--- config.mk ---
export PLATFORM = asap7
export DESIGN_NAME = mem_port_ctrl
export DESIGN_NICKNAME = d
export VERILOG_FILES = /design/src/rtl/mem_port_ctrl.sv
export SDC_FILE = /design/constraint.sdc
export NUM_CORES = 1
export LEC_CHECK = 0
export ABC_AREA = 1
export BUFFER_PORTS_ARGS = -buffer_cell BUFx2_ASAP7_75t_R
export CORE_MARGIN = 1
export CORE_UTILIZATION = 31
export CORNER = WC
export CTS_BUF_LIST = BUFx8_ASAP7_75t_R
export DETAILED_ROUTE_END_ITERATION = 10
export SLEW_MARGIN = 20
export SYNTH_ARGS = -nofsm -noshare
export SYNTH_HDL_FRONTEND = slang
export SYNTH_SLANG_ARGS = --single-unit
--- constraint.sdc ---
# times in ps, capacitances in fF
create_clock -name clk -period 420 [get_ports clk]
set_input_delay 42 -clock clk [delete_from_list [all_inputs] [get_ports clk]]
set_output_delay 42 -clock clk [all_outputs]
set_load 5 [all_outputs]
--- src/rtl/mem_port_ctrl.sv ---
// ----------------------------------------------------------------------------
// mem_port_ctrl
//
// Request-side initiator for the unified instruction/data memory. It accepts
// one core request at a time (load, store or fetch), drives a single memory
// cycle, waits out the memory's registered read latency and returns exactly
// one response. Stores below DATA_BASE and the reserved opcode are rejected
// without touching the memory.
//
// Ports
//   clk, rst       clock; synchronous active-high reset
//   I_req_valid    core request valid
//   O_req_ready    high only while idle
//   I_req_op       00 load, 01 store, 10 fetch, 11 reserved
//   I_req_addr     word address
//   I_req_wdata    store data
//   O_rsp_valid    response valid, held until I_rsp_ready
//   I_rsp_ready    core accepts the response
//   O_rsp_data     load data / fetched instruction; 0 for store and error
//   O_rsp_err      request was rejected
//   O_mem_en       memory enable
//   O_mem_rd       1 = read-only cycle, 0 = write at O_mem_addr2
//   O_mem_addr1    fetch address
//   O_mem_addr2    data address
//   O_mem_wdata    write data
//   I_mem_inst     memory fetch-port output
//   I_mem_rdata    memory data-port output
// ----------------------------------------------------------------------------
module mem_port_ctrl #(
    parameter int             AW        = 12,
    parameter int             DW        = 32,
    parameter logic [AW-1:0]  DATA_BASE = 12'h400
) (
    input  logic          clk,
    input  logic          rst,
    input  logic          I_req_valid,
    output logic          O_req_ready,
    input  logic [1:0]    I_req_op,
    input  logic [AW-1:0] I_req_addr,
    input  logic [DW-1:0] I_req_wdata,
    output logic          O_rsp_valid,
    input  logic          I_rsp_ready,
    output logic [DW-1:0] O_rsp_data,
    output logic          O_rsp_err,
    output logic          O_mem_en,
    output logic          O_mem_rd,
    output logic [AW-1:0] O_mem_addr1,
    output logic [AW-1:0] O_mem_addr2,
    output logic [DW-1:0] O_mem_wdata,
    input  logic [DW-1:0] I_mem_inst,
    input  logic [DW-1:0] I_mem_rdata
);

    typedef enum logic [1:0] {
        OP_LOAD  = 2'b00,
        OP_STORE = 2'b01,
        OP_FETCH = 2'b10,
        OP_RSVD  = 2'b11
    } op_t;

    typedef enum logic [1:0] {
        IDLE,
        ISSUE,
        WAIT,
        RESP
    } state_t;

    state_t        state;
    op_t           op_q;
    logic [AW-1:0] addr_q;

    op_t  req_op;
    logic req_illegal;

    assign req_op      = op_t'(I_req_op);
    // Unsigned compare: DATA_BASE itself is writable.
    assign req_illegal = (req_op == OP_RSVD) ||
                         ((req_op == OP_STORE) && (I_req_addr < DATA_BASE));

    // All outputs are registered: each output is set on the edge that enters
    // the state in which it must be visible.
    always_ff @(posedge clk) begin
        // NOTE: every register here is reset, including the memory-side
        // outputs, so a reset in ISSUE immediately drops en and restores rd=1.
        if (rst) begin
            state       <= IDLE;
            op_q        <= OP_LOAD;
            addr_q      <= '0;
            O_req_ready <= 1'b1;
            O_rsp_valid <= 1'b0;
            O_rsp_data  <= '0;
            O_rsp_err   <= 1'b0;
            O_mem_en    <= 1'b0;
            O_mem_rd    <= 1'b1;
            O_mem_addr1 <= '0;
            O_mem_addr2 <= '0;
            O_mem_wdata <= '0;
        end else begin
            // NOTE: non-blocking assignments throughout, so every branch reads
            // the pre-edge register values regardless of statement order.
            case (state)
                IDLE: begin
                    O_mem_en <= 1'b0;
                    O_mem_rd <= 1'b1;
                    if (I_req_valid) begin
                        op_q        <= req_op;
                        addr_q      <= I_req_addr;
                        O_req_ready <= 1'b0;
                        if (req_illegal) begin
                            // Rejected: no memory cycle, answer straight away.
                            state       <= RESP;
                            O_rsp_valid <= 1'b1;
                            O_rsp_err   <= 1'b1;
                            O_rsp_data  <= '0;
                        end else begin
                            state    <= ISSUE;
                            O_mem_en <= 1'b1;
                            if (req_op == OP_FETCH) begin
                                O_mem_addr1 <= I_req_addr;
                            end else begin
                                O_mem_addr2 <= I_req_addr;
                            end
                            if (req_op == OP_STORE) begin
                                O_mem_rd    <= 1'b0;
                                O_mem_wdata <= I_req_wdata;
                            end
                        end
                    end
                end

                ISSUE: begin
                    // The memory samples en/rd/addr on this edge; close the
                    // cycle so a write can never repeat.
                    state    <= WAIT;
                    O_mem_en <= 1'b0;
                    O_mem_rd <= 1'b1;
                end

                WAIT: begin
                    // Memory outputs updated on the previous edge; take them now.
                    state       <= RESP;
                    O_rsp_valid <= 1'b1;
                    O_rsp_err   <= 1'b0;
                    case (op_q)
                        OP_FETCH: O_rsp_data <= I_mem_inst;
                        OP_LOAD:  O_rsp_data <= I_mem_rdata;
                        default:  O_rsp_data <= '0;
                    endcase
                end

                RESP: begin
                    if (I_rsp_ready) begin
                        state       <= IDLE;
                        O_rsp_valid <= 1'b0;
                        O_rsp_err   <= 1'b0;
                        O_rsp_data  <= '0;
                        O_req_ready <= 1'b1;
                    end
                end

                default: begin
                    state <= IDLE;
                end
            endcase
        end
    end

endmodule

### Word level (Yosys, flattened, before mapping)

Index checks and enable logic that the tools add are counted.

* flip-flop bits (word level): 97
* latch bits: 0
* RAM bits: 0
* ROM bits: 0
* output and inout port bits: 93
* logic and storage cells: 62
* memories kept: 0

* add/subtract/negate cells: 0
* multipliers: 0
* divide/modulo/power cells: 0
* order comparisons: 1
* equal/unequal tests: 10
* shifts and indexed selects: 0
* multiplexer cells: 24
* bitwise logic cells: 2
* reduce and logical (&&, ||, !) cells: 14

Operators with widths (count)
* 32-bit two-way mux: 3
* 32-bit one-hot mux with 3 select lines: 1
* 32-bit one-hot mux with 2 select lines: 1
* 4-bit AND reduction: 4
* 12-bit by 11-bit < comparator with 1-bit output, second input constant: 1
* 2-bit equality test, second input constant: 5
* 1-bit two-way mux: 10
* 2-bit one-hot mux with 4 select lines: 1
* 2-bit two-way mux: 3
* 2-bit inequality test, second input constant: 3
* 1-bit one-hot mux with 2 select lines: 3
* 1-bit one-hot mux with 3 select lines: 2
* 2-bit by 1-bit equality test with 1-bit output, second input constant: 2
* 2-bit logical NOT: 2
* 2-bit AND reduction: 2
* 2-bit nonzero test: 2
* 3-bit AND reduction: 1
* 3-bit nonzero test: 1
* 1-bit inverter: 2
* 1-bit logical AND: 1
* 1-bit logical OR: 1

### Depth between registers and ports, before layout

Gate-level depths: netlist (run 1).

* word-level depth: 6
* mapped depth: 8
* depth with buffers taken out: 6

### Least setup slack after synthesis (run 1)

No wires, ideal clock.

* kind: register to register
* start: reg state[1]
* end: reg O_mem_addr2[0]
* setup time: 29.9 ps
* arrival: 296.5 ps
* setup slack: 93.6 ps
* stages on the path, launching flop included: 8
* clock period less this slack: 326.4 ps
* path through: DFFHQNx1 -> BUFx12f -> NAND2x2 -> NOR2x2 -> NAND2x2 -> BUFx4f -> OAI21x1 -> AOI21x1

* longest elaborated chain between the ends: 2

Ends and longest elaborated chain
* start, declared: line 68 `state_t state;`
* start signal, assigned: line 86 `state <= IDLE;`
* start signal, assigned: line 111 `state <= RESP;`
* start signal, assigned: line 116 `state <= ISSUE;`
* 2-bit logical NOT: line 101 `case (state)`
* 4-bit AND reduction (no source line)
* end signal, assigned: line 121 `O_mem_addr2 <= I_req_addr;`
* end, declared: line 48 `output logic [AW-1:0] O_mem_addr2,`

No other way between the ends.
A chain may end at the register's enable or synchronous reset.

### Worst setup path after layout (run 1)

* start: reg state[0]
* end: reg O_rsp_data[21]

* longest elaborated chain between the ends: 3
* elaborated cells between the ends (all ways): 9

Ends and longest elaborated chain
* 2-bit equality test / 2-bit logical NOT (equally long branches): line 101
* 2-bit inequality test (no source line) / 3-bit nonzero test (equally long branches)
* 4-bit AND reduction (no source line)
* end signal, assigned: line 145 `OP_FETCH: O_rsp_data <= I_mem_inst;`
* end signal, assigned: line 146 `OP_LOAD: O_rsp_data <= I_mem_rdata;`
* end, declared: line 43 `output logic [DW-1:0] O_rsp_data,`

Parallel ways exist; a longest one is shown, timed or not.

==> results.cfg, run 1 <==
[finish]
fin_util_pct = 39.6
fin_nets = 973
final_area_um2 = 102
final_cell_mix = BUFx2 (248), OAI21x1 (112), INVx1 (111), DFFHQNx1 (95), AOI21x1 (95)
n_antenna_cell = 0
drive_above_1_share_pct = 34.0
syn2layout_area_growth_pct = 25.3
final_common_cell = BUFx2

[clock_tree]
cts_setup_buffers = 0
cts_buffers = 9
clockBufferDepth = 2
clk_latency_ps = 80
hold_buffers = 34
htree_levels = 3
clock-root-buffer = BUFx8
cts_tree = built
cts_sinks = 97
path_clk_slew_ps = 30
cts_resized = 0

[worst_setup_path]
crit_family = flip-flops
crit_chain = NAND2x2, BUFx2, AOI21x1, BUFx6f, OAI21x1, AOI21x1
critPathLaunchType = flop
crit_buf_inv = 2
cp_max_fo = 32
arrival_ps = 444
required_ps = 475
worst_path_most_repeated_cell = AOI21x1
cp_slowest_stage_delay_ps = 131
crit_path_end_kind = flop
criticalPathCategory = flop to flop
critPathSlowestCell = DFFHQNx1

[synthesis]
yosysUniqueCellTypes = 20
synth_fp_nets = 755
synth_top_cell_by_area = DFFHQNx1
yosys_warnings = 1
synth_area_um2 = 81.3
synth_ff_type = DFFHQNx1
syn_avg_cell_area_um2 = 0.127
synth.ff_latch_count = 97
synth.top_cell.area_share_pct = 34.8
netlist_instances = 641
ys_top_cells_by_area = DFFHQNx1 (35%), OAI21x1 (16%), AOI21x1 (14%), NAND3x1 (8.9%), AND3x1 (6.9%)
ys_seq_area_share_pct = 34.8
synthArstFlopShare_pct = 0

[place]
io_buffers = 206
place_congestion = 0.542
place_area_um2 = 96.6
dp_hpwl_um = 1420

[sta]
period_share_pct = 92.5
hold_viol = 0
slew_viol_final = 0
tightestPinTransition_ps = 207
setup_viol = 0
fmax_mhz = 2570
fin_skew_ps = 5.50
rsz0062_at_grt = no
fin_crit_ps = 389
slew_headroom_pct = 35.2
fin_tns_setup_ps = 0

[floorplan]
core.rowCount = 59
die_area_um2 = 331
start_util_pct = 31.6
core_um2 = 257
ioPinCount = 207
die_h_um = 18.2
die-width_um = 18.2

[power]
vdd_ir_drop_max_mv = 1.96
leakagePower_nw = 1220
power.density_nw_per_um2 = 5300

[status]
status = completed

[detailed_routing]
firstDrtPassIters = 3
drtIter0Drc = 152
finalWirelength_um = 1900
drt-vias-per-instance = 6.35
vias = 6240
wire_per_inst_um = 1.94
route.detailed.drc = 0
ant_nets = 0

[global_routing]
grt_pass1_wl_um = 2960
grt_pass1_vias = 6128
grt.overflow.total = 0
track_usage_pct = 7.02
grt_max_degree = 65

[worst_hold_path]
min_path_type = input pin to flop

[flow_run]
cap_violations = 0
-- power breakdown --
| group | switching, W | total (W) | leakage, nW | internal [W] |
|---|---|---|---|---|
| Sequential | 0.00000458 | 0.000237 | 253 | 0.000232 |
| Clock | 0.0000822 | 0.000147 | 40.3 | 0.0000650 |
| Combinational | 0.000101 | 0.000156 | 923 | 0.0000539 |
-- synthesized netlist by cell type, types with 3 or more instances --
cell type  number
OR3x1          13
AND3x1         64
NOR2x1         10
NAND3x1        45
BUFx3          12
BUFx12f         6
BUFx2          36
NOR2x2          3
DFFHQNx1       97
OAI21x1       112
AO21x1         17
INVx1         111
AOI21x1        95
NAND2x1         8
-- layer usage --
layer  wire length [um]  track usage [%]
M7                    0                0
M6                    0                0
M4                  177             2.85
M2                  716             15.1
M5                  112             2.68
M3                  896             13.8
-- flip-flops by register name, summed over array words and instances, names as in the netlist --
| name | flops |
|---|---|
| O_mem_wdata | 32 |
| op_q | 2 |
| state | 2 |
| O_rsp_data | 32 |
| O_rsp_valid | 1 |
| O_mem_addr1 | 12 |
| O_mem_addr2 | 12 |
| O_rsp_err | 1 |
| O_mem_rd | 1 |
| O_mem_en | 1 |
| O_req_ready | 1 |
-- kinds of logic (layout without fill, tap and decap cells) --
group           after synthesis  after routing  share of synthesized area (%)
buf+inv                     171            394                           13.2
flops                        97             97                           34.8
simple gates                147            147                           20.2
compound gates              226            226                           31.8
-- final cells by class --
class / count / area [um2]
Fill cell: 1373 / 155
Multi-Input combinational cell: 373 / 42.3
Sequential cell: 97 / 28.3
Timing Repair Buffer: 265 / 20.2
Inverter: 113 / 4.99
Tap cell: 118 / 3.44
Clock buffer: 9 / 1.57
Clock inverter: 7 / 1.08
-- worst paths after layout --
kind | from | end | slack [ps] | cells past startpoint
worst max register to register | state[0] | O_rsp_data[21] | 31 | 6
worst min register to register | O_rsp_err | O_rsp_err | 79 | 1
worst min-delay path | I_req_addr[8] | O_mem_addr2[8] | 4 | 3
worst max-delay path | state[0] | O_rsp_data[21] | 31 | 6
-- tightest hold or removal path, cell delays in order --
cell	delay, ps
BUFx2	26
NAND3x1	22
AOI21x1	15
-- through the flow --
step                worst slack [ps]  cells  power (W)  hold slack [ps]
floorplan                       93.6    641   0.000369             59.0
global placement                44.3    931   0.000398             79.4
detailed placement              38.7    931   0.000398             79.9
CTS                             33.2    981   0.000546            0.895
global route                    13.3    982   0.000558            0.156
finish                          31.4    982   0.000540             4.07
Note: power is estimated with default switching activity, not from simulation.
==> run 2, diff against run 1 <==
PLACE_DENSITY = 0.58   (was unset)
==> results.cfg, run 2 (synthesis gave the netlist of run 1 again) <==
[place]
io_buffers = 206
place_area_um2 = 96.2
dp_hpwl_um = 1410
place_congestion = 0.519
dp_cells = 929

[detailed_routing]
finalWirelength_um = 1930
drt-vias-per-instance = 6.29
ant_nets = 0
dr_wl_m4_um = 162
m3WireLength_um = 886
route.detailed.drc = 0
wirelength_m2_um = 762
drtIter0Drc = 113
wire_per_inst_um = 1.97
firstDrtPassIters = 3
vias = 6168

[sta]
hold_ws_ps = 3.30
slew_headroom_pct = 40.2
setup_viol = 0
period_share_pct = 93.5
hold_viol = 0
slew_viol_final = 0
fmax_mhz = 2550
rsz0062_at_grt = no
tightestPinTransition_ps = 191
fin_skew_ps = 4.20
fin_crit_ps = 393
fin_tns_setup_ps = 0

[worst_setup_path]
critPathLaunchType = flop
crit_family = flip-flops
r2r_slack_ps = 27
worstSetupStartpoint = state[1]
cp_slowest_stage_delay_ps = 126
crit_buf_inv = 2
worst_path_most_repeated_cell = OAI21x1
required_ps = 475
cp_max_fo = 32
arrival_ps = 448
crit_path_end_kind = flop
critPathSlowestCell = DFFHQNx1
r2r_end = O_rsp_data[18]
cp.depth = 6
criticalPathCategory = flop to flop
r2r_cells = 6
crit-reg2reg-launch = state[1]
worstSetupEndpoint = O_rsp_data[18]
crit_chain = INVx1, OAI21x1, AND2x2, BUFx6f, OAI21x1, AOI21x1

[power]
clkPwrFrac_pct = 28.7
pwr-share-seq_pct = 43.1
power.internal_w = 0.000353
power.density_nw_per_um2 = 5380
switchingPower_w = 0.000195
leakagePower_nw = 1210
switching_share_pct = 35.5
power_frac_comb_pct = 28.2
vdd_ir_drop_max_mv = 1.75

[finish]
final_common_cell = BUFx2
drive_above_1_share_pct = 34.0
final_area_um2 = 102
multi_input_area_um2 = 42.3
nFillCells = 1328
syn2layout_area_growth_pct = 25.4
final_cell_mix = BUFx2 (249), OAI21x1 (112), INVx1 (110), DFFHQNx1 (95), AOI21x1 (95)
finalNonFillerCells = 980
fin_nets = 971
reg.largest.list = O_mem_wdata: 32 flops, O_rsp_data: 32 flops
n_antenna_cell = 0
final-seq-area_um2 = 28.3

[global_routing]
grt_pass1_wl_um = 2970
grt.overflow.total = 0
grt_max_degree = 43
grt_pass1_vias = 6090
track_usage_pct = 7.02

[clock_tree]
htree_levels = 3
clk_latency_ps = 79
clock-root-buffer = BUFx8
cts_sinks = 97
cts_setup_buffers = 0
cts_buffers = 9
clockBufferDepth = 2
cts_tree = built
path_clk_slew_ps = 31

[floorplan]
die_h_um = 18.2
start_util_pct = 31.6
ioPinCount = 207
core.rowCount = 59
core_um2 = 257
die-width_um = 18.2
die_area_um2 = 331

[worst_hold_path]
whs_path_depth = 3
min_path_type = input pin to flop

[flow_run]
cap_violations = 0

[status]
status = completed
[run 2: cell count changes in the layout (fill, tap and decap cells not counted), sizes merged]
cell / previous run / this run
BUF: 274 / 272
CKINVDC: 2 / 4
INV: 118 / 116
[run 2: power by group through the flow]
| stage | clock, W | sequential [W] | combinational (W) |
|---|---|---|---|
| after CTS | 0.000162 | 0.000237 | 0.000157 |
| final | 0.000158 | 0.000237 | 0.000155 |
| after global placement | 0 | 0.000245 | 0.000152 |
| after floorplan | 0 | 0.000243 | 0.000125 |
| after global routing | 0.000167 | 0.000237 | 0.000163 |
| after detailed placement | 0 | 0.000245 | 0.000152 |
[run 2: metal layers]
layer	up-vias	GRT usage, %	part of all wire [%]
M7	-	0	0
M1	2535	-	-
M3	301	13.5	46
M6	0	0	0
M5	0	2.78	6.0
M4	133	2.80	8.4
M2	3199	15.4	40
[run 2: worst min-delay path by stage]
stage	startpoint	endpoint
3_3_place_gp	O_rsp_err	O_rsp_err
3_5_place_dp	O_rsp_valid	O_rsp_valid
4_1_cts	I_req_addr[3]	O_mem_addr2[3]
6_report	I_req_addr[7]	O_mem_addr2[7]
5_1_grt	I_req_addr[7]	O_mem_addr2[7]
2_1_floorplan	I_req_wdata[0]	O_mem_wdata[0]
[run 2: stage by stage]
step	total power (W)	worst slack, ps	utilization (%)
2_1_floorplan	0.000369	93.6	-
3_3_place_gp	0.000397	39.8	37.4
3_5_place_dp	0.000397	37.4	37.4
4_1_cts	0.000556	32.3	39.7
5_1_grt	0.000568	10.2	39.7
6_report	0.000549	27.2	39.7
[run 2: worst min-delay path, stage by stage]
cell and delay [ps]:
BUFx2 26, NAND3x1 23, AOI21x1 15
[run 2: what timing repair did]
item / CTS / global route
resized for setup: 0 / 0
hold endpoints to repair: 35 / 0
hold buffers: 35 / 0
setup endpoints to repair: 0 / 0
[run 2: final cells by class]
type,count,area share (%)
Multi-Input combinational cell,373,41.4
Clock buffer,9,1.54
Clock inverter,7,1.59
Timing Repair Buffer,263,19.4
Inverter,113,4.89
Sequential cell,97,27.8
Tap cell,118,3.37
